The PDK used here is IHP SG13G2 with a modified .lib file: the timing, capacitance and power values were changed, while the .lef, .gds and wire RC files are unchanged. All results below are for the modified .lib, and differ from what the original PDK gives.

==> src/rtl/mtm_alu_resp_scheduler.sv <==
// Response scheduler: buffers ALU results in an in-order FIFO and hands exactly
// one result to the serializer per serializer slot. The serializer has no
// ready signal, so the slot length is enforced here by a countdown.
module mtm_alu_resp_scheduler #(
    parameter int          DEPTH     = 4,
    parameter int          DATA_SLOT = 56,
    parameter int          ERR_SLOT  = 12,
    parameter logic [7:0]  IDLE_CTL  = 8'hFF
) (
    input  logic                     clk,
    input  logic                     rst_n,
    input  logic                     res_valid,
    output logic                     res_ready,
    input  logic [31:0]              res_c,
    input  logic [7:0]               res_ctl,
    output logic [31:0]              ser_c,
    output logic [7:0]               ser_ctl,
    output logic                     busy,
    output logic                     drop,
    output logic [$clog2(DEPTH):0]   level
);

    localparam int PTR_W    = $clog2(DEPTH);
    localparam int LVL_W    = PTR_W + 1;
    localparam int MAX_SLOT = (DATA_SLOT > ERR_SLOT) ? DATA_SLOT : ERR_SLOT;
    localparam int CNT_RAW  = $clog2(MAX_SLOT);
    localparam int CNT_W    = (CNT_RAW < 6) ? 6 : CNT_RAW;

    typedef struct packed {
        logic [31:0] c;
        logic [7:0]  ctl;
        logic        is_err;
    } entry_t;

    typedef enum logic [1:0] {
        ST_IDLE,
        ST_ISSUE,
        ST_WAIT
    } state_t;

    entry_t             mem [DEPTH];
    logic [PTR_W-1:0]   wr_ptr;
    logic [PTR_W-1:0]   rd_ptr;
    state_t             state;
    state_t             state_nxt;
    logic [CNT_W-1:0]   cnt;
    logic [CNT_W-1:0]   cnt_nxt;
    logic [31:0]        ser_c_nxt;
    logic [7:0]         ser_ctl_nxt;
    logic               is_err_code;
    logic               legal;
    logic               accept;
    logic               push;
    logic               pop;
    entry_t             head;

    // Ready depends only on the registered level, so a same-cycle pop never
    // opens a full FIFO (no push-through).
    assign res_ready   = (level != LVL_W'(DEPTH));
    assign busy        = (state != ST_IDLE) || (level != '0);
    assign is_err_code = (res_ctl == 8'h93) || (res_ctl == 8'hC9) || (res_ctl == 8'hA5);
    assign legal       = !res_ctl[7] || is_err_code;
    assign accept      = res_valid && res_ready;
    assign push        = accept && legal;
    assign head        = mem[rd_ptr];

    // FIFO storage write.
    // NOTE: the storage array carries no reset; validity is tracked by level
    // and the pointers, so clearing the payload would only cost flops.
    always_ff @(posedge clk) begin
        if (push) begin
            mem[wr_ptr] <= '{c: res_c, ctl: res_ctl, is_err: is_err_code};
        end
    end

    // Pointers, occupancy and the illegal-CTL drop pulse.
    // NOTE: sequential state uses non-blocking assignments so every register
    // samples pre-edge values; combinational blocks use blocking ones.
    always_ff @(posedge clk) begin
        if (!rst_n) begin
            wr_ptr <= '0;
            rd_ptr <= '0;
            level  <= '0;
            drop   <= 1'b0;
        end else begin
            drop <= accept && !legal;
            if (push) wr_ptr <= wr_ptr + PTR_W'(1);
            if (pop)  rd_ptr <= rd_ptr + PTR_W'(1);
            case ({push, pop})
                2'b10:   level <= level + LVL_W'(1);
                2'b01:   level <= level - LVL_W'(1);
                default: level <= level;
            endcase
        end
    end

    // FSM state, slot counter and serializer output registers.
    always_ff @(posedge clk) begin
        if (!rst_n) begin
            state   <= ST_IDLE;
            cnt     <= '0;
            ser_c   <= '0;
            ser_ctl <= IDLE_CTL;
        end else begin
            state   <= state_nxt;
            cnt     <= cnt_nxt;
            ser_c   <= ser_c_nxt;
            ser_ctl <= ser_ctl_nxt;
        end
    end

    // Next-state logic: issue the head from IDLE, hold idle code for the slot.
    // NOTE: every output of this block is defaulted first so no path can
    // leave a value unassigned and infer a latch.
    always_comb begin
        state_nxt   = state;
        cnt_nxt     = cnt;
        ser_c_nxt   = ser_c;
        ser_ctl_nxt = ser_ctl;
        pop         = 1'b0;
        case (state)
            ST_IDLE: begin
                ser_c_nxt   = '0;
                ser_ctl_nxt = IDLE_CTL;
                if (level != '0) begin
                    pop         = 1'b1;
                    ser_c_nxt   = head.c;
                    ser_ctl_nxt = head.ctl;
                    cnt_nxt     = head.is_err ? CNT_W'(ERR_SLOT - 2)
                                              : CNT_W'(DATA_SLOT - 2);
                    state_nxt   = ST_ISSUE;
                end
            end
            ST_ISSUE: begin
                ser_c_nxt   = '0;
                ser_ctl_nxt = IDLE_CTL;
                state_nxt   = (cnt == '0) ? ST_IDLE : ST_WAIT;
            end
            ST_WAIT: begin
                cnt_nxt = cnt - CNT_W'(1);
                if (cnt == CNT_W'(1)) state_nxt = ST_IDLE;
            end
            default: begin
                ser_c_nxt   = '0;
                ser_ctl_nxt = IDLE_CTL;
                state_nxt   = ST_IDLE;
            end
        endcase
    end

endmodule

==> config.mk <==
export PLATFORM = ihp-sg13g2
export DESIGN_NAME = mtm_alu_resp_scheduler
export DESIGN_NICKNAME = d
export VERILOG_FILES = /design/src/rtl/mtm_alu_resp_scheduler.sv
export SDC_FILE = /design/constraint.sdc
export NUM_CORES = 1
export LEC_CHECK = 0
export ABC_AREA = 1
export CAP_MARGIN = 20
export CELL_PAD_IN_SITES_DETAIL_PLACEMENT = 1
export CELL_PAD_IN_SITES_GLOBAL_PLACEMENT = 1
export CORE_MARGIN = 20
export CORE_UTILIZATION = 46
export CTS_CLUSTER_SIZE = 4
export DETAILED_ROUTE_END_ITERATION = 8
export DONT_BUFFER_PORTS = 1
export LIB_FILES = /design/modified/sg13g2_stdcell_typ_1p20V_25C.lib
export PLACE_DENSITY = 0.8
export SYNTH_ARGS = -nofsm -noshare
export SYNTH_HDL_FRONTEND = slang
export SYNTH_SLANG_ARGS = --single-unit
==> constraint.sdc <==
create_clock -name clk -period 1.2 [get_ports clk]
set_clock_uncertainty 0.15 [all_clocks]
set_input_delay 0 -clock clk [delete_from_list [all_inputs] [get_ports clk]]
set_output_delay 0 -clock clk [all_outputs]
set_load 0.02 [all_outputs]
==> ihp-sg13g2_excerpts/config.mk <==
# From ihp-sg13g2/config.mk (excerpt)
# The design's config.mk overrides what is set with ?=.
export DONT_USE_CELLS += \
sg13g2_lgcp_1 \
sg13g2_sighold \
sg13g2_slgcp_1 \
sg13g2_dfrbp_2
export CORE_MARGIN ?= 17.5
export PLACE_DENSITY ?= 0.65
export MIN_ROUTING_LAYER    ?= Metal2
export MAX_ROUTING_LAYER    ?= Metal5
==> ihp-sg13g2_excerpts/tech.lef <==
# From ihp-sg13g2/lef/sg13g2_tech.lef (excerpt)
LAYER Metal1
  TYPE ROUTING ;
  DIRECTION HORIZONTAL ;
  PITCH 0.42 ;
  WIDTH 0.16 ;
END Metal1
LAYER Metal2
  TYPE ROUTING ;
  DIRECTION VERTICAL ;
  PITCH 0.48 ;
  WIDTH 0.20 ;
END Metal2
LAYER Metal3
  TYPE ROUTING ;
  DIRECTION HORIZONTAL ;
  PITCH 0.42 ;
  WIDTH 0.20 ;
END Metal3
LAYER Metal4
  TYPE ROUTING ;
  DIRECTION VERTICAL ;
  PITCH 0.48 ;
  WIDTH 0.20 ;
END Metal4
LAYER Metal5
  TYPE ROUTING ;
  DIRECTION HORIZONTAL ;
  PITCH 0.42 ;
  WIDTH 0.20 ;
END Metal5
# From ihp-sg13g2/lef/sg13g2_stdcell.lef (excerpt)
SITE CoreSite
  CLASS CORE ;
  SIZE 0.48 BY 3.78 ;
END CoreSite
==> ihp-sg13g2_excerpts/setRC.tcl <==
# From ihp-sg13g2/setRC.tcl (excerpt)
# Resistance in kohm and capacitance in pF, per um of wire. Final timing uses extracted values instead.
set_layer_rc -layer Metal2 -resistance 2.53519E-03 -capacitance 1.69121E-04
set_layer_rc -layer Metal3 -resistance 1.54329E-03 -capacitance 1.82832E-04
set_layer_rc -layer Metal4 -resistance 6.31424E-04 -capacitance 1.66454E-04
set_layer_rc -layer Metal5 -resistance 6.84051E-04 -capacitance 8.57431E-05
set_wire_rc -signal -resistance 2.07259E-03 -capacitance 1.73072E-04
set_wire_rc -clock -resistance 2.48603E-03 -capacitance 1.44812E-04
==> ihp-sg13g2_excerpts/modified/cells.lib <==
/* modified .lib (not the original values) */
/* An excerpt, not the whole library; the values are the modified ones that the flow read. It holds,
   for a selection of cell families, the type with the most total area after synthesis of the first
   run. Some cells of the worst setup path after layout of the first run are included. Some of that
   path's arcs have their delay table, with only the index points near the path's slews and loads.
   Where several tables fit an arc's edges, the slowest sets its delay; tables that set no delay on
   this path are left out. Further tables are examples, with their first few index points only.
   Everything else is left out. */
/* /design/modified/sg13g2_stdcell_typ_1p20V_25C.lib (modified) */
library (sg13g2_stdcell_typ_1p20V_25C) {
  delay_model : table_lookup;
  capacitive_load_unit (1,pf);
  leakage_power_unit : "1pW";
  time_unit : "1ns";
  voltage_unit : "1V";
  nom_voltage : 1.2;
  power_lut_template (POWER_7x7ds1) {
    variable_1 : input_transition_time;
    variable_2 : total_output_net_capacitance;
  }
  lu_table_template (TIMING_DELAY_7x7ds1) {
    variable_1 : input_net_transition;
    variable_2 : total_output_net_capacitance;
  }
  power_lut_template (passive_POWER_7x1ds1) {
    variable_1 : input_transition_time;
  }
  cell (sg13g2_a21oi_1) {
    area : 9.072;
    cell_leakage_power : 82.4234;
    pin (Y) {
      direction : "output";
      function : "!((A1*A2)+B1)";
      internal_power () {
        related_pin : "B1";
        rise_power (POWER_7x7ds1) {
          index_1 ("0.0186, 0.0966");
          index_2 ("0.001, 0.0234");
          values ( \
            "0.00403475, 0.00483976", \
            "0.0039278, 0.00439202" \
          );
        }
      }
    }
    pin (A1) {
      direction : "input";
      capacitance : 0.00226044;
    }
    pin (A2) {
      direction : "input";
      capacitance : 0.00228712;
    }
    pin (B1) {
      direction : "input";
      capacitance : 0.00215872;
    }
  }
  cell (sg13g2_a221oi_1) {
    area : 14.5152;
    pin (Y) {
      direction : "output";
      function : "!((A1*A2)+(B1*B2)+C1)";
      timing () {
        related_pin : "C1";
        timing_sense : negative_unate;
        timing_type : combinational;
        when : "(!A1 * !A2 * B1 * !B2)";
        cell_rise (TIMING_DELAY_7x7ds1) {
          index_1 ("0.0186, 0.0966, 0.174");
          index_2 ("0.001, 0.0234");
          values ( \
            "0.079086, 0.296251", \
            "0.116003, 0.338234", \
            "0.14208, 0.379921" \
          );
        }
      }
    }
    pin (A1) {
      direction : "input";
      capacitance : 0.00222491;
    }
    pin (A2) {
      direction : "input";
      capacitance : 0.00225185;
    }
    pin (B1) {
      direction : "input";
      capacitance : 0.0021934;
    }
    pin (B2) {
      direction : "input";
      capacitance : 0.00226544;
    }
    pin (C1) {
      direction : "input";
      capacitance : 0.00214193;
    }
  }
  cell (sg13g2_and2_1) {
    area : 9.072;
    cell_leakage_power : 63.3006;
    pin (X) {
      direction : "output";
      function : "(A*B)";
      timing () {
        related_pin : "A";
        timing_sense : positive_unate;
        timing_type : combinational;
        cell_rise (TIMING_DELAY_7x7ds1) {
          index_1 ("0.0186, 0.0966, 0.174");
          index_2 ("0.001, 0.0234");
          values ( \
            "0.0676235, 0.137784", \
            "0.100457, 0.17161", \
            "0.122003, 0.193999" \
          );
        }
      }
    }
    pin (A) {
      direction : "input";
      capacitance : 0.00180522;
    }
    pin (B) {
      direction : "input";
      capacitance : 0.00180065;
    }
  }
  cell (sg13g2_buf_16) {
    area : 45.36;
    cell_leakage_power : 831.234;
    pin (X) {
      direction : "output";
      function : "A";
    }
    pin (A) {
      direction : "input";
      capacitance : 0.0177319;
    }
  }
  cell (sg13g2_buf_2) {
    area : 9.072;
    pin (X) {
      direction : "output";
      function : "A";
      timing () {
        related_pin : "A";
        timing_sense : positive_unate;
        timing_type : combinational;
        cell_rise (TIMING_DELAY_7x7ds1) {
          index_1 ("0.0186, 0.0966");
          index_2 ("0.001, 0.0468");
          values ( \
            "0.0779349, 0.175421", \
            "0.129977, 0.228965" \
          );
        }
      }
    }
    pin (A) {
      direction : "input";
      capacitance : 0.00272403;
    }
  }
  cell (sg13g2_dfrbpq_1) {
    area : 48.9888;
    cell_leakage_power : 270.573;
    pin (Q) {
      direction : "output";
      function : "IQ";
    }
    pin (CLK) {
      direction : "input";
      capacitance : 0.00301895;
      internal_power () {
        rise_power (passive_POWER_7x1ds1) {
          index_1 ("0.0186, 0.0966");
          values ( \
            "0.0112677, 0.0108737" \
          );
        }
      }
    }
    pin (D) {
      direction : "input";
      capacitance : 0.00154739;
    }
    pin (RESET_B) {
      direction : "input";
      capacitance : 0.00554446;
    }
    ff (IQ,IQN) {
      clear : "RESET_B'";
      clocked_on : "CLK";
      next_state : "D";
    }
  }
  cell (sg13g2_dfrbpq_2) {
    area : 50.8032;
    pin (Q) {
      direction : "output";
      function : "IQ";
      timing () {
        related_pin : "CLK";
        timing_sense : non_unate;
        timing_type : rising_edge;
        cell_fall (TIMING_DELAY_7x7ds1) {
          index_1 ("0.0186, 0.0966");
          index_2 ("0.001, 0.0468");
          values ( \
            "0.18014, 0.247503", \
            "0.220723, 0.288008" \
          );
        }
      }
    }
    pin (CLK) {
      direction : "input";
      capacitance : 0.00302918;
    }
    pin (D) {
      direction : "input";
      capacitance : 0.00155138;
    }
    pin (RESET_B) {
      direction : "input";
      capacitance : 0.00559248;
    }
    ff (IQ,IQN) {
      clear : "RESET_B'";
      clocked_on : "CLK";
      next_state : "D";
    }
  }
  cell (sg13g2_inv_1) {
    area : 5.4432;
    cell_leakage_power : 52.9227;
    pin (Y) {
      direction : "output";
      function : "!(A)";
    }
    pin (A) {
      direction : "input";
      capacitance : 0.0028101;
    }
  }
  cell (sg13g2_inv_2) {
    area : 7.2576;
    pin (Y) {
      direction : "output";
      function : "!(A)";
      timing () {
        related_pin : "A";
        timing_sense : negative_unate;
        timing_type : combinational;
        cell_fall (TIMING_DELAY_7x7ds1) {
          index_1 ("0.0186, 0.0966");
          index_2 ("0.001, 0.0468");
          values ( \
            "0.0173028, 0.0716669", \
            "0.0342181, 0.117249" \
          );
        }
      }
    }
    pin (A) {
      direction : "input";
      capacitance : 0.00556138;
    }
  }
  cell (sg13g2_mux2_1) {
    area : 18.144;
    cell_leakage_power : 162.584;
    pin (X) {
      direction : "output";
      function : "(!S*A0)+(S*A1)";
      timing () {
        related_pin : "A0";
        timing_sense : positive_unate;
        timing_type : combinational;
        cell_rise (TIMING_DELAY_7x7ds1) {
          index_1 ("0.0186, 0.0966");
          index_2 ("0.001, 0.0234, 0.039");
          values ( \
            "0.105757, 0.200291, 0.259712", \
            "0.153296, 0.248276, 0.307826" \
          );
        }
      }
    }
    pin (A0) {
      direction : "input";
      capacitance : 0.0020298;
    }
    pin (A1) {
      direction : "input";
      capacitance : 0.00210577;
    }
    pin (S) {
      direction : "input";
      capacitance : 0.00368673;
    }
  }
  cell (sg13g2_nand2_1) {
    area : 7.2576;
    cell_leakage_power : 69.8712;
    pin (Y) {
      direction : "output";
      function : "!(A*B)";
      timing () {
        related_pin : "A";
        timing_sense : negative_unate;
        timing_type : combinational;
        cell_rise (TIMING_DELAY_7x7ds1) {
          index_1 ("0.0186, 0.0966");
          index_2 ("0.001, 0.0234");
          values ( \
            "0.0274888, 0.105101", \
            "0.0528838, 0.156711" \
          );
        }
      }
    }
    pin (A) {
      direction : "input";
      capacitance : 0.00245304;
    }
    pin (B) {
      direction : "input";
      capacitance : 0.0025314;
    }
  }
  cell (sg13g2_nor2_1) {
    area : 7.2576;
    cell_leakage_power : 37.3156;
    pin (Y) {
      direction : "output";
      function : "!(A+B)";
      internal_power () {
        related_pin : "B";
        rise_power (POWER_7x7ds1) {
          index_1 ("0.0186, 0.0966");
          index_2 ("0.001, 0.0234, 0.039");
          values ( \
            "0.0027482, 0.00326222, 0.00326531", \
            "0.00264557, 0.00295059, 0.00299429" \
          );
        }
      }
    }
    pin (A) {
      direction : "input";
      capacitance : 0.00282783;
    }
    pin (B) {
      direction : "input";
      capacitance : 0.00271473;
    }
  }
  cell (sg13g2_nor2_2) {
    area : 10.8864;
    pin (Y) {
      direction : "output";
      function : "!(A+B)";
      timing () {
        related_pin : "A";
        timing_sense : negative_unate;
        timing_type : combinational;
        cell_fall (TIMING_DELAY_7x7ds1) {
          index_1 ("0.0186, 0.0966");
          index_2 ("0.001, 0.0234, 0.039");
          values ( \
            "0.020571, 0.0442107, 0.0595", \
            "0.0425342, 0.0800104, 0.0989103" \
          );
        }
      }
    }
    pin (A) {
      direction : "input";
      capacitance : 0.00539709;
    }
    pin (B) {
      direction : "input";
      capacitance : 0.00521202;
    }
  }
  cell (sg13g2_o21ai_1) {
    area : 9.072;
    cell_leakage_power : 64.5864;
    pin (Y) {
      direction : "output";
      function : "!((A1+A2)*B1)";
      timing () {
        related_pin : "A1";
        timing_sense : negative_unate;
        timing_type : combinational;
        cell_rise (TIMING_DELAY_7x7ds1) {
          index_1 ("0.0186, 0.0966, 0.174");
          index_2 ("0.001, 0.0234, 0.039");
          values ( \
            "0.108952, 0.364512, 0.539504", \
            "0.155418, 0.417332, 0.592785", \
            "0.185631, 0.462537, 0.638632" \
          );
        }
      }
    }
    pin (A1) {
      direction : "input";
      capacitance : 0.00249495;
    }
    pin (A2) {
      direction : "input";
      capacitance : 0.00247204;
    }
    pin (B1) {
      direction : "input";
      capacitance : 0.00237513;
    }
  }
  cell (sg13g2_tiehi) {
    area : 7.2576;
    cell_leakage_power : 31.3557;
    pin (L_HI) {
      direction : "output";
      function : "1";
    }
  }
  cell (sg13g2_xnor2_1) {
    area : 14.5152;
    cell_leakage_power : 77.9068;
    pin (Y) {
      direction : "output";
      function : "!(A^B)";
      timing () {
        related_pin : "A";
        timing_sense : non_unate;
        timing_type : combinational;
        cell_rise (TIMING_DELAY_7x7ds1) {
          index_1 ("0.0186, 0.0966, 0.174");
          index_2 ("0.001, 0.0234");
          values ( \
            "0.0875777, 0.300128", \
            "0.13192, 0.351919", \
            "0.159466, 0.396651" \
          );
        }
      }
    }
    pin (A) {
      direction : "input";
      capacitance : 0.00550935;
    }
    pin (B) {
      direction : "input";
      capacitance : 0.00498654;
    }
  }
}
The following results are with the modified .lib, not the original.
* Yosys cells after proc, flatten, opt, wreduce, memory -nomap -nowiden
Memories as Yosys holds them, arrays and structs flattened. A register that Yosys moved wholly into a read port is not among the register bits.
Index checks and enable logic that the tools add are counted.
** Operators by class
- Add/subtract/negate cells :: 5
- Multiply operators :: 0
- Div/mod/pow operators :: 0
- Order comparisons :: 0
- Equality and inequality tests :: 11
- Shift operators :: 0
- Mux-type cells :: 18
- Bitwise gates (word level) :: 0
- Reduce and logical (&&, ||, !) cells :: 17
** Operator list (count)
- $pmux W32 S2 :: 1
- $mux W32 :: 1
- $eq A8 B8 Y1 const B :: 3
- $pmux W8 S2 :: 1
- $mux W6 :: 2
- $pmux W6 S2 :: 1
- $mux W2 :: 5
- $mux W8 :: 1
- $eq A6 B1 Y1 const B :: 1
- $logic_not A6 Y1 :: 1
- $pmux W2 S3 :: 1
- $pmux W3 S2 :: 1
- $reduce_bool A2 Y1 :: 3
- $sub A6 B1 Y6 const B :: 1
- $add A2 B1 Y2 const B :: 2
- $eq A2 B1 Y1 const B :: 2
- $eq A2 B2 Y1 const B :: 2
- $logic_or A1 B1 Y1 :: 4
- $mux W1 :: 4
- $ne A2 B2 Y1 const B :: 2
- $reduce_and A2 Y1 :: 2
- $add A3 B1 Y3 const B :: 1
- $logic_and A1 B1 Y1 :: 3
- $ne A3 B3 Y1 const B :: 1
- 4 further kinds :: 5
** Word-level totals
- Flip-flop bits (word level) :: 56
- Bits in latches :: 0
- Memory bits (writable) :: 164
- Bits in read-only memories :: 0
- Input port bits :: 43
- Output and inout port bits :: 46
- Word-level logic and storage cells :: 60
- Memories kept :: 1
** Memories
- mem :: depth 4, bits a word 41, rd ports 1, clocked after memory_dff 1, wr ports 1, RTL line 41 : entry_t mem [DEPTH];

* Logic depth before layout (Yosys ltp)
Gate-level depths: netlist of the first run.
- Depth in word-level cells :: 7
- Mapped depth :: 15

* Worst setup path after synthesis of the first run
OpenSTA, ideal clock, no wires.
- Path type :: register to register
- From :: register level[0]
- To :: memory mem[3][21] (netlist name)
- Data arrival time :: 1.286 ns
- Setup slack :: -0.370 ns
- Stages on the path, launching flop included :: 11
- Period minus slack after synthesis :: 1.570 ns
- Cells stage by stage :: dfrbpq_1 -> nor2_1 -> nand2_1 -> nand2_1 -> nor2_2 -> inv_4 -> nor3_2 -> buf_16 -> buf_16 -> nor2_2 -> a21oi_2
** On the way
- Cells in the longest elaborated chain, start to end :: 5
** Ends and longest elaborated chain
- from (decl) :: RTL line 20 : output logic [$clog2(DEPTH):0] level
- from (signal assigned) :: RTL line 90 : 2'b10: level <= level + LVL_W'(1);
- from (signal assigned) :: RTL line 91 : 2'b01: level <= level - LVL_W'(1);
- from (signal assigned) :: RTL line 92 : default: level <= level;
- $ne A3 B3 Y1 :: RTL line 59 : assign res_ready = (level != LVL_W'(DEPTH));
- net res_ready :: RTL line 13 : output logic res_ready,
- $logic_and A1 B1 Y1 :: RTL line 63 : assign accept = res_valid && res_ready;
- $logic_and A1 B1 Y1 :: RTL line 64 : assign push = accept && legal;
- $mux W1 :: RTL line 71 : if (push) begin
- $mux W1 (implied by the code) :: RTL line 72 : mem[wr_ptr] <= '{c: res_c, ctl: res_ctl, is_err: is_err_code};
- to (decl) :: RTL line 41
The timed path passes the listed nets, and every way through them passes these cells.

* Final worst setup path of the first run
- From :: register level[0]
- To :: register cnt[1]
** On the way
- Cells in the longest elaborated chain, start to end :: 3
** Ends and longest elaborated chain
- $reduce_bool A3 Y1 :: RTL line 125 : if (level != '0) begin
- $ne A2 B2 Y1 (no source line)
- $reduce_and A2 Y1 (no source line)
- to (signal assigned) :: RTL line 106 : cnt <= cnt_nxt;
- to (decl) :: RTL line 46 : logic [CNT_W-1:0] cnt;
No other way between the ends.
A chain may end at the register's enable or synchronous reset.

* The excerpt's cells in the synthesized netlist of the first run
** Instances and area
- dfrbpq_1 :: count 222, area 10875.5 um^2
- a21oi_1 :: count 203, area 1841.6 um^2
- nor2_1 :: count 201, area 1458.8 um^2
- inv_1 :: count 105, area 571.5 um^2
- nand2_1 :: count 73, area 529.8 um^2
- buf_16 :: count 8, area 362.9 um^2
- nor2_2 :: count 32, area 348.4 um^2
- buf_2 :: count 27, area 244.9 um^2
- mux2_1 :: count 7, area 127.0 um^2
- a221oi_1 :: count 2, area 29.0 um^2
- o21ai_1 :: count 2, area 18.1 um^2
- inv_2 :: count 2, area 14.5 um^2
- xnor2_1 :: count 1, area 14.5 um^2
- and2_1 :: count 1, area 9.1 um^2
- tiehi :: count 1, area 7.3 um^2
- other types (15) :: count 195, area 2359.6 um^2
- all cells :: count 1082, area 18812.5 um^2

* Worst setup path after layout of the first run, arc by arc
Extracted parasitics: loads include the wires, and delays are computed at the effective capacitance, not at the whole load.
** Start of the path
- Path type :: register to register
- Launch clock arrival :: 0.4948 ns
** Arc by arc
- dfrbpq_2 :: pins CLK -> Q, edges rise -> fall, input wire delay 0.0000 ns, slew at the input 0.0364 ns, load capacitance 0.0190 pF, arc delay 0.2157 ns, output arrival 0.7105 ns
- nor2_2 :: pins B -> Y, edges fall -> rise, input wire delay 0.0003 ns, slew at the input 0.0452 ns, load capacitance 0.0162 pF, arc delay 0.0759 ns, output arrival 0.7867 ns
- buf_2 :: pins A -> X, edges rise -> rise, input wire delay 0.0003 ns, slew at the input 0.0739 ns, load capacitance 0.0125 pF, arc delay 0.1395 ns, output arrival 0.9265 ns
- inv_2 :: pins A -> Y, edges rise -> fall, input wire delay 0.0002 ns, slew at the input 0.0527 ns, load capacitance 0.0096 pF, arc delay 0.0372 ns, output arrival 0.9639 ns
- nor2_2 :: pins B -> Y, edges fall -> rise, input wire delay 0.0001 ns, slew at the input 0.0256 ns, load capacitance 0.0121 pF, arc delay 0.0586 ns, output arrival 1.0226 ns
- buf_2 :: pins A -> X, edges rise -> rise, input wire delay 0.0002 ns, slew at the input 0.0576 ns, load capacitance 0.0092 pF, arc delay 0.1215 ns, output arrival 1.1442 ns
- nor2_2 :: pins A -> Y, edges rise -> fall, input wire delay 0.0002 ns, slew at the input 0.0437 ns, load capacitance 0.0122 pF, arc delay 0.0416 ns, output arrival 1.1860 ns
- buf_1 :: pins A -> X, edges fall -> fall, input wire delay 0.0000 ns, slew at the input 0.0289 ns, load capacitance 0.0044 pF, arc delay 0.0909 ns, output arrival 1.2770 ns
- buf_2 :: pins A -> X, edges fall -> fall, input wire delay 0.0001 ns, slew at the input 0.0330 ns, load capacitance 0.0098 pF, arc delay 0.1105 ns, output arrival 1.3875 ns
- buf_8 :: pins A -> X, edges fall -> fall, input wire delay 0.0001 ns, slew at the input 0.0388 ns, load capacitance 0.0304 pF, arc delay 0.1152 ns, output arrival 1.5028 ns
- buf_1 :: pins A -> X, edges fall -> fall, input wire delay 0.0007 ns, slew at the input 0.0373 ns, load capacitance 0.0104 pF, arc delay 0.1164 ns, output arrival 1.6199 ns
- a221oi_1 :: pins C1 -> Y, edges fall -> rise, input wire delay 0.0003 ns, slew at the input 0.0572 ns, load capacitance 0.0088 pF, arc delay 0.1741 ns, output arrival 1.7942 ns
- nor2_1 :: pins A -> Y, edges rise -> fall, input wire delay 0.0001 ns, slew at the input 0.2271 ns, load capacitance 0.0036 pF, arc delay 0.0743 ns, output arrival 1.8687 ns
** At the end point
- Data arrival time :: 1.8687 ns
- Required time :: 1.4203 ns
- Setup slack :: -0.4484 ns

The following results are with the modified .lib, not the original.
==> results of run 1 <==
## repair_timing
item,4_1_cts,5_1_grt
hold buffers,41,4
gates resized for setup,201,90
setup buffers,39,29
pin swaps,40,25
hold endpoints to repair,214,75
setup endpoints to repair,221,224
## worst paths after layout
check,cells past startpoint,start,to,slack (ns)
setup / recovery,12,level[0],cnt[1],-0.45
hold / removal,2,res_ctl[7],mem[0][8],-0.50
hold reg to reg,2,mem[2][20],mem[2][20],0.16
setup reg to reg,12,level[0],cnt[1],-0.45
## per-layer routing
metal | routed length (um) | global-route usage (%)
Metal3 | 20700 | 15.1
Metal4 | 2490 | 0.193
Metal5 | 0 | 0
Metal2 | 32100 | 30.1
## layout make-up
class	instances	share of cell area, %
flip-flops and latches	222	37.4
clock buffers	71	9.61
tie cells	222	5.54
clock inverters	1	0.0250
multi-input cells	674	25.7
repair buffers	259	19.3
inverters	113	2.38
## layout by cell type (no fill, tap or decap)
master	instances
dfrbpq_1	218
inv_8	2
nand2_1	66
nor3_1	16
nor2_1	54
a22oi_1	74
nor3_2	10
nor4_2	1
a21oi_1	73
tiehi	222
dfrbpq_2	4
mux2_1	7
buf_1	71
buf_4	8
nor4_1	1
nor2_2	179
xnor2_1	1
nor2b_1	2
a221oi_1	2
nand3b_1	1
nor2b_2	4
o21ai_1	2
buf_2	24
inv_2	8
nand2b_1	2
dlygate4sd3_1	41
dlygate4sd2_1	1
inv_1	97
inv_4	7
and2_1	1
nand4_1	1
buf_16	116
nand2_2	9
buf_8	69
a21oi_2	168
## cell families after synthesis
logic type                count (synthesis)  share of synthesized area [%]
AOI/OAI and AO/OA                       319                           17.2
xor gates and xnor gates                  1                         0.0772
other                                     1                         0.0386
and+or+nand+nor                         347                           14.6
DFF                                     222                           57.8
muxes                                     7                          0.675
buffers and inverters                   185                           9.58
## sequential cells by signal, indices dropped and copies added, names as in the netlist, named ones only
signal	flops
drop	1
level	3
wr_ptr	2
rd_ptr	2
mem	164
ser_ctl	8
cnt	6
ser_c	32
state	2
## worst reg2reg max path, delay by kind of cell, from the launching register on
family	cells	stage delay, ns
AND/OR/NAND/NOR	4	0.25
AO/OA/AOI/OAI	1	0.17
buffers and inverters	7	0.74
flip-flops	1	0.22
## per-stage QoR
stage | worst slack (ns) | util, % | instances
detailed placement | -0.390 | 57.0 | 1394
floorplan | -0.228 | - | 1303
finish | -0.448 | 73.2 | 1562
global route | -0.523 | 73.2 | 1562
CTS | -0.321 | 71.3 | 1540
global placement | -0.285 | 57.0 | 1394
## power by group
part / switching (mW) / internal, mW
Combinational: 4.60 / 6.98
Clock: 3.17 / 11.8
Sequential: 1.69 / 14.0
Total: 9.47 / 32.8
==> results list, run 1 <==
* Nets: 1600
* Type of the worst setup path: reg2reg
* Antenna violations before repair: 0
* Die height: 242 um
* Final max-slew violation count: 0
- Die W: between 200 and 250 um
- Combined area of all synthesized cells: about 19000 um2
- Worst-path maximum fanout: 4
* Number of sinks handled by clock tree synthesis: between 200 and 250
* Worst Setup Start Kind: flop
- Summing all flip-flop and latch instances after layout gives about 11000 um2.
- First-iteration detailed-routing DRC count: about 750
* Final worst path period need: ~1.6 ns
- Total power: approximately 42 mW
- The floorplan step defined a die boundary enclosing 58700 um2.
- After synthesis, the most frequently instantiated cells are 222 x dfrbpq_1, 203 x a21oi_1, 201 x nor2_1, 105 x inv_1, 74 x a22oi_1.
- VDD sags by at most roughly 0.032 V.
- The routed layout has 9532 vias.
* Fill cells: between 2000 and 2500
- By area the synthesized netlist is led by dfrbpq_1 58%, a21oi_1 9.8%, nor2_1 7.8%, a22oi_1 4.3%, inv_1 3.0%.
- Dividing the detail-routed wire length by the instance count gives around 35 um.
* Clock transition at the registers of the reported paths: 0.04 ns
- Among all stages on the critical path, the largest delay is contributed by dfrbpq_2.
- The finished cells cover between 20000 and 30000 um2.
* Synthesized netlist cell count: ~1100
- The number of global-route vias before repair is about 9600.
* Warning count from the yosys run: 1
* Max capacitance violation total: 0
- Worst path bufs/invs: 7
- Summed over all cells, the static leakage comes to about 470 nW.
- Count of inserted antenna diode cells: 0
* CTS Root Cell: buf_8
* Well tap count: 0
- Number of buffers created by CTS: 65
* Number of register bits inferred by synthesis: around 220
* Global-route wire length before repair: between 70000 and 80000 um
- Count of pins on the block boundary: between 80 and 90
- Slew HR: around nine tenths
- Summed over all layers, the global routing overflow is 0.
* Share of synthesized area occupied by flip-flops and latches: about 58%
- DRT antenna net count: 0
- The hold violation total from the final report was between 40 and 50.
- Detailed Place HPWL: around 30000 um
* Largest stage delay, worst path: around 0.22 ns
- Clock Path Buffers: 3
- For the pin with the worst max-slew slack, the measured transition is between 0.2 and 0.3 ns.
- Count of unresolved DRC violations after routing: 0
* Min setup slack post-route: -0.448 ns
* RePlAce Congestion: 0.493
- Clock latency on the worst-skew pair: 0.50 ns
- In the final layout, the multi-input gates occupy approximately 7500 um2.
- Hold timing on the final database bottoms out at a slack of -0.499 ns.
- The post-route netlist has 39.0% of its cells at a drive strength greater than 1.
* Power Dens Cells: 1450 nW/um2
- The routed design has roughly 55000 um of wire.
- Yosys top cell area share: 57.8%
* Pins over their fanout limit: 0
* Cell type with the largest total area after synthesis: dfrbpq_1
* Number of search-and-repair iterations in the first detailed-routing pass: 5
- Total negative setup slack: -75.31 ns
- Number of input and output port buffers inserted: 0
* Initial Util: 47.4%
- Most frequent cell after synthesis: dfrbpq_1
- Highest attainable clock frequency: slightly above 600 MHz
- Pin count of the biggest net entering global routing: 9
* Cell area reported after detailed placement: roughly 23000 um2
- The area growth from synthesis to layout is 54.6%.
- STA classifies the critical path endpoint as a flop.
- Number of failing setup endpoints in the final timing report: about 220
- The path class of the tightest hold or removal check is in2reg.
* Cell class contributing the biggest share of worst-path delay: buffers and inverters
- The checks that failed: hold timing, setup timing.
* Core Footprint: roughly 40000 um2
* Top_reg_cell synth: dfrbpq_1
- Mean number of vias per cell: 6.10
- Setup repair after global routing missed its margin: true
- Run status: finished with violations
- Fin crit share: 137%
* Arrival time worst endpoint: between 1.5 and 2 ns
- For the worst setup path, the data required time is between 1 and 1.5 ns.
* Synth Area per Inst: ~17 um2
* Overall Global Routing Usage: a little over a tenth
* Cells traversed along the worst timing path: nor2_2 -> buf_2 -> inv_2 -> nor2_2 -> buf_2 -> nor2_2 -> buf_1 -> buf_2 -> buf_8 -> buf_1 -> a221oi_1 -> nor2_1
- The floorplan has 52 rows.
- TritonCTS built the clock tree.
* Number of distinct library cell variants in the gate-level netlist after synthesis: 30
- CTS HTree Levels: 3
Power figures use the tool's default switching activity.
==> run 2: changes to the inputs <==
--- a/config.mk
+++ b/config.mk
@@ -9,7 +9,6 @@
 export CAP_MARGIN = 20
 export CELL_PAD_IN_SITES_DETAIL_PLACEMENT = 1
 export CELL_PAD_IN_SITES_GLOBAL_PLACEMENT = 1
-export CORE_MARGIN = 20
 export CORE_UTILIZATION = 46
 export CTS_CLUSTER_SIZE = 4
 export DETAILED_ROUTE_END_ITERATION = 8
The following results are with the modified .lib, not the original.
==> run 2 against run 1 <==
Net effect:
- the run still ends with hold timing, setup timing unresolved
- sequential share of layout area decreased by 0.051 points
- hold slack got worse by 0.037 ns
- total power grew 0.25%
- clock power about the same
- critical path depth did not move
- first-iteration DRC count increased by 4.3%
- core utilization down 1.1 points
- global-route usage grew 0.98 points
- count of clock-buffer cells in the layout unchanged
- wire length rose by 5.4%
- critical path type unchanged
- critical endpoint is now ser_c[10]
- largest cell class unchanged
- largest power group unchanged
==> results list, run 2 (synthesis gave the netlist of run 1 again) <==
- The total iterations of the first detailed-routing run was 5 (unchanged).
* Worst Max-Slew Pin Slew: 0.277 ns (was 0.282 ns)
* DRT antenna net count: 0 (unchanged)
- Highest attainable clock frequency: 603 MHz (was 607 MHz)
- The fraction of power consumed by sequential logic is 37.2% (about the same).
- Worst-path maximum fanout: 8 (was 4)
- Violations in the final reports: hold timing, setup timing (unchanged).
- Library cell appearing most often on the critical path: nor2_2
* Placement Setup Slack: -0.572 ns (was -0.390 ns)
- Top Registers: mem x164, ser_c x32, ser_ctl x8 (unchanged).
- The max-slew violation count is 0 (unchanged).
- Type of the worst setup path: reg2reg (unchanged)
* Global-route wire length before repair: 77000 um (was 74300 um)
- Slew HR: 89.0% (was 88.7%)
- The power per unit of standard cell area was 1450 nW/um2 (about the same).
* Count of standard-cell rows: 53 (was 52)
- The number of antenna violations at the first check in global routing was 0 (unchanged).
* Synth-to-Final Area Change: 54.9% (was 54.6%)
* Core Footprint: 40400 um2 (was 39700 um2)
* Max capacitance violation total: 0 (unchanged)
- Leakage dissipation: 489 nW (was 466 nW)
* Clock transition at the registers of the reported paths: 0.04 ns (about the same)
- Cell class contributing the biggest share of worst-path delay: buffers and inverters (unchanged)
- The number of max-fanout violations in the final report is 0 (unchanged).
- The vertical die dimension is 237 um (was 242 um).
* Run status: finished with violations (unchanged)
- Total wire length: 58300 um (was 55300 um)
- The number of H-tree levels came to 3 (unchanged).
- The origin of the critical flop-to-flop path is level[1] (was level[0]).
- Internal power of the cells: 32.7 mW (was 32.8 mW)
* Number of failing setup endpoints in the final timing report: 223 (was 222)
- Largest register FFs: 164 (unchanged)
- The final critical-path setup slack is -0.460 ns (was -0.448 ns).
- Count of pins on the block boundary: 89 (unchanged)
- The clock insertion delay at the later pin of the skew report is 0.51 ns (was 0.50 ns).
* Capture instance of the worst register-to-register path: ser_c[10] (was cnt[1])
- The relative contribution of the clock network to total power is 35.4% (about the same).
- The maximum clock insertion buffer count came to 3 (unchanged).
* Well tap count: 0 (unchanged)
- The post-route fraction of the period consumed by the critical path is 138% (was 137%).
* Number of buffers created by CTS: 65 (unchanged)
- WL per Instance: 37.4 um (was 35.4 um)
- Seq. cell area: 10900 um2 (about the same)
- The hold violation total from the final report is 55 (was 46).
* Initial Util: 46.6% (was 47.4%)
- The path type of the worst min-delay path was in2reg (unchanged).
- The global router's overall resource usage came to 11.9% (was 10.9%).
- HP Start: res_ctl[7] (unchanged)
* Utilization after layout: 72.2% (was 73.2%)
- Combinational cell fraction of total power: 27.4% (about the same)
- Most frequent standard cell in the layout excluding fill and tap cells: tiehi (unchanged)
- The number of vias after detailed routing came to 9798 (was 9532).
* Total congestion overflow: 0 (unchanged)
- RePlAce Congestion: 0.496 (was 0.493)
- Number of input and output port buffers inserted: 0 (unchanged)
- Share of cells above drive strength 1: 39.3% (was 39.0%)
- The footprint of the multi-input gates is 7480 um2 (was 7470 um2).
- The arrival time of data at the critical path endpoint is 1.88 ns (was 1.87 ns).
* Number of sinks handled by clock tree synthesis: 222 (unchanged)
- Count of inserted antenna diode cells: 0 (unchanged)
* Worst slack on hold paths: -0.536 ns (was -0.499 ns)
- R2r setup slk: -0.46 ns (was -0.45 ns)
* Overall die area: 56300 um2 (was 58700 um2)
- The pin count of the biggest net entering global routing came to 9 (unchanged).
- The clock tree root buffer cell is buf_8 (unchanged).
* Commonest cells after routing, fill and taps aside: 222 x tiehi, 215 x dfrbpq_1, 181 x nor2_2, 166 x a21oi_2, 119 x buf_16 (was 222 x tiehi, 218 x dfrbpq_1, 179 x nor2_2, 168 x a21oi_2, 116 x buf_16)
- Die W: 237 um (was 242 um)
- The post-layout minimum cycle time came to 1.66 ns (was 1.65 ns).
- The type of origin of the critical path is a flop (unchanged).
- The peak supply drop came to 0.0345 V (was 0.0320 V).
* CP max stage cell: dfrbpq_2 (unchanged)
- Net switching fraction of the power: 22.9% (was 22.4%)
- The endpoint of the worst hold path is mem[2][0] (was mem[0][8]).
- Nets: 1597 (was 1600)
* Setup repair after global routing missed its margin: true (unchanged)
* Largest stage delay, worst path: 0.20 ns (was 0.22 ns)
* Worst Path Required: 1.42 ns (about the same)
- Largest Register: mem (unchanged)
- The iteration-0 DRC count of the detailed router was 780 (was 748).
- The number of global-route vias before repair was 9860 (was 9601).
* Cells traversed along the worst timing path: nor2_2 -> buf_8 -> inv_4 -> nor2_2 -> buf_1 -> nor2_2 -> inv_2 -> nor2_2 -> buf_8 -> buf_16 -> a22oi_1 -> inv_1 (was nor2_2 -> buf_2 -> inv_2 -> nor2_2 -> buf_2 -> nor2_2 -> buf_1 -> buf_2 -> buf_8 -> buf_1 -> a221oi_1 -> nor2_1)
- Worst path bufs/invs: 7 (unchanged)
- The number of cells on the worst reg-to-reg path was 12 (unchanged).
- Worst Hold Depth: 2 (unchanged)
- The total power draw is 42.4 mW (was 42.3 mW).
* Mean number of vias per cell: 6.28 (was 6.10)
* Capturing element type of the critical path: flop (unchanged)
- The net switching power came to 9.71 mW (was 9.47 mW).
- The layout filler cell count was 2240 (was 2197).
* Count of unresolved DRC violations after routing: 0 (unchanged)
* TritonCTS clock tree: done (unchanged)
* Detailed Place HPWL: 28400 um (was 29200 um)
[run 2: cell types whose count changed in the layout (fill, tap and decap cells not counted), sizes merged]
cell         previous run  this run
dlygate4sd3            41        42
dlygate4sd2             1         0
buf                   288       285
[run 2: cell type report]
type | count | area share, %
clock inverters | 1 | 0.0249
multi-input cells | 674 | 25.7
tie cells | 222 | 5.53
inverters | 113 | 2.38
clock buffers | 71 | 9.59
repair buffers | 256 | 19.4
flip-flops and latches | 222 | 37.4
[run 2: worst max-delay path by stage]
stage / depth (start not counted) / start / slack (ns) / end
finish: 12 / level[1] / -0.46 / ser_c[10]
global route: 12 / level[1] / -0.53 / ser_c[10]
detailed placement: 13 / res_ctl[5] / -0.57 / mem[1][29]
floorplan: 10 / level[0] / -0.23 / mem[3][21]
global placement: 14 / res_ctl[5] / -0.32 / mem[1][22]
CTS: 8 / level[0] / -0.38 / busy
[run 2: power groups by stage]
stage / Clock, mW / Sequential (mW) / Combinational, mW
2_1_floorplan: 0 / 15.2 / 5.48
3_3_place_gp: 0 / 15.5 / 7.70
3_5_place_dp: 0 / 15.6 / 7.98
4_1_cts: 14.8 / 15.6 / 10.1
5_1_grt: 15.4 / 16.0 / 12.3
6_report: 15.0 / 15.8 / 11.6
[run 2: per-layer routing]
metal	part of all wire [%]	routed length [um]	global-route usage [%]	up-vias
Metal1	-	-	-	4518
Metal2	57	33400	32.9	4885
Metal3	37	21500	16.0	395
Metal4	5.8	3390	0.564	0
Metal5	0	0	0	-
[run 2: through the flow]
stage	instance area (um2)	instances	setup TNS, ns	hold slack, ns
after global placement	22800	1403	-47.90	-0.0269
after CTS	28500	1545	-60.44	-0.545
final	29100	1559	-76.33	-0.536
after global routing	29100	1559	-88.50	-0.582
after floorplan	21900	1303	-27.55	-0.0418
after detailed placement	22800	1405	-49.64	-0.0271
[run 2: timing repair]
| action | 4_1_cts | 5_1_grt |
|---|---|---|
| hold endpoints to repair | 220 | 113 |
| hold buffers | 42 | 1 |
| gates resized for setup | 211 | 85 |
| setup buffers | 28 | 25 |
| pin swaps | 45 | 30 |
| setup endpoints to repair | 222 | 225 |
| gates cloned | 0 | 0 |
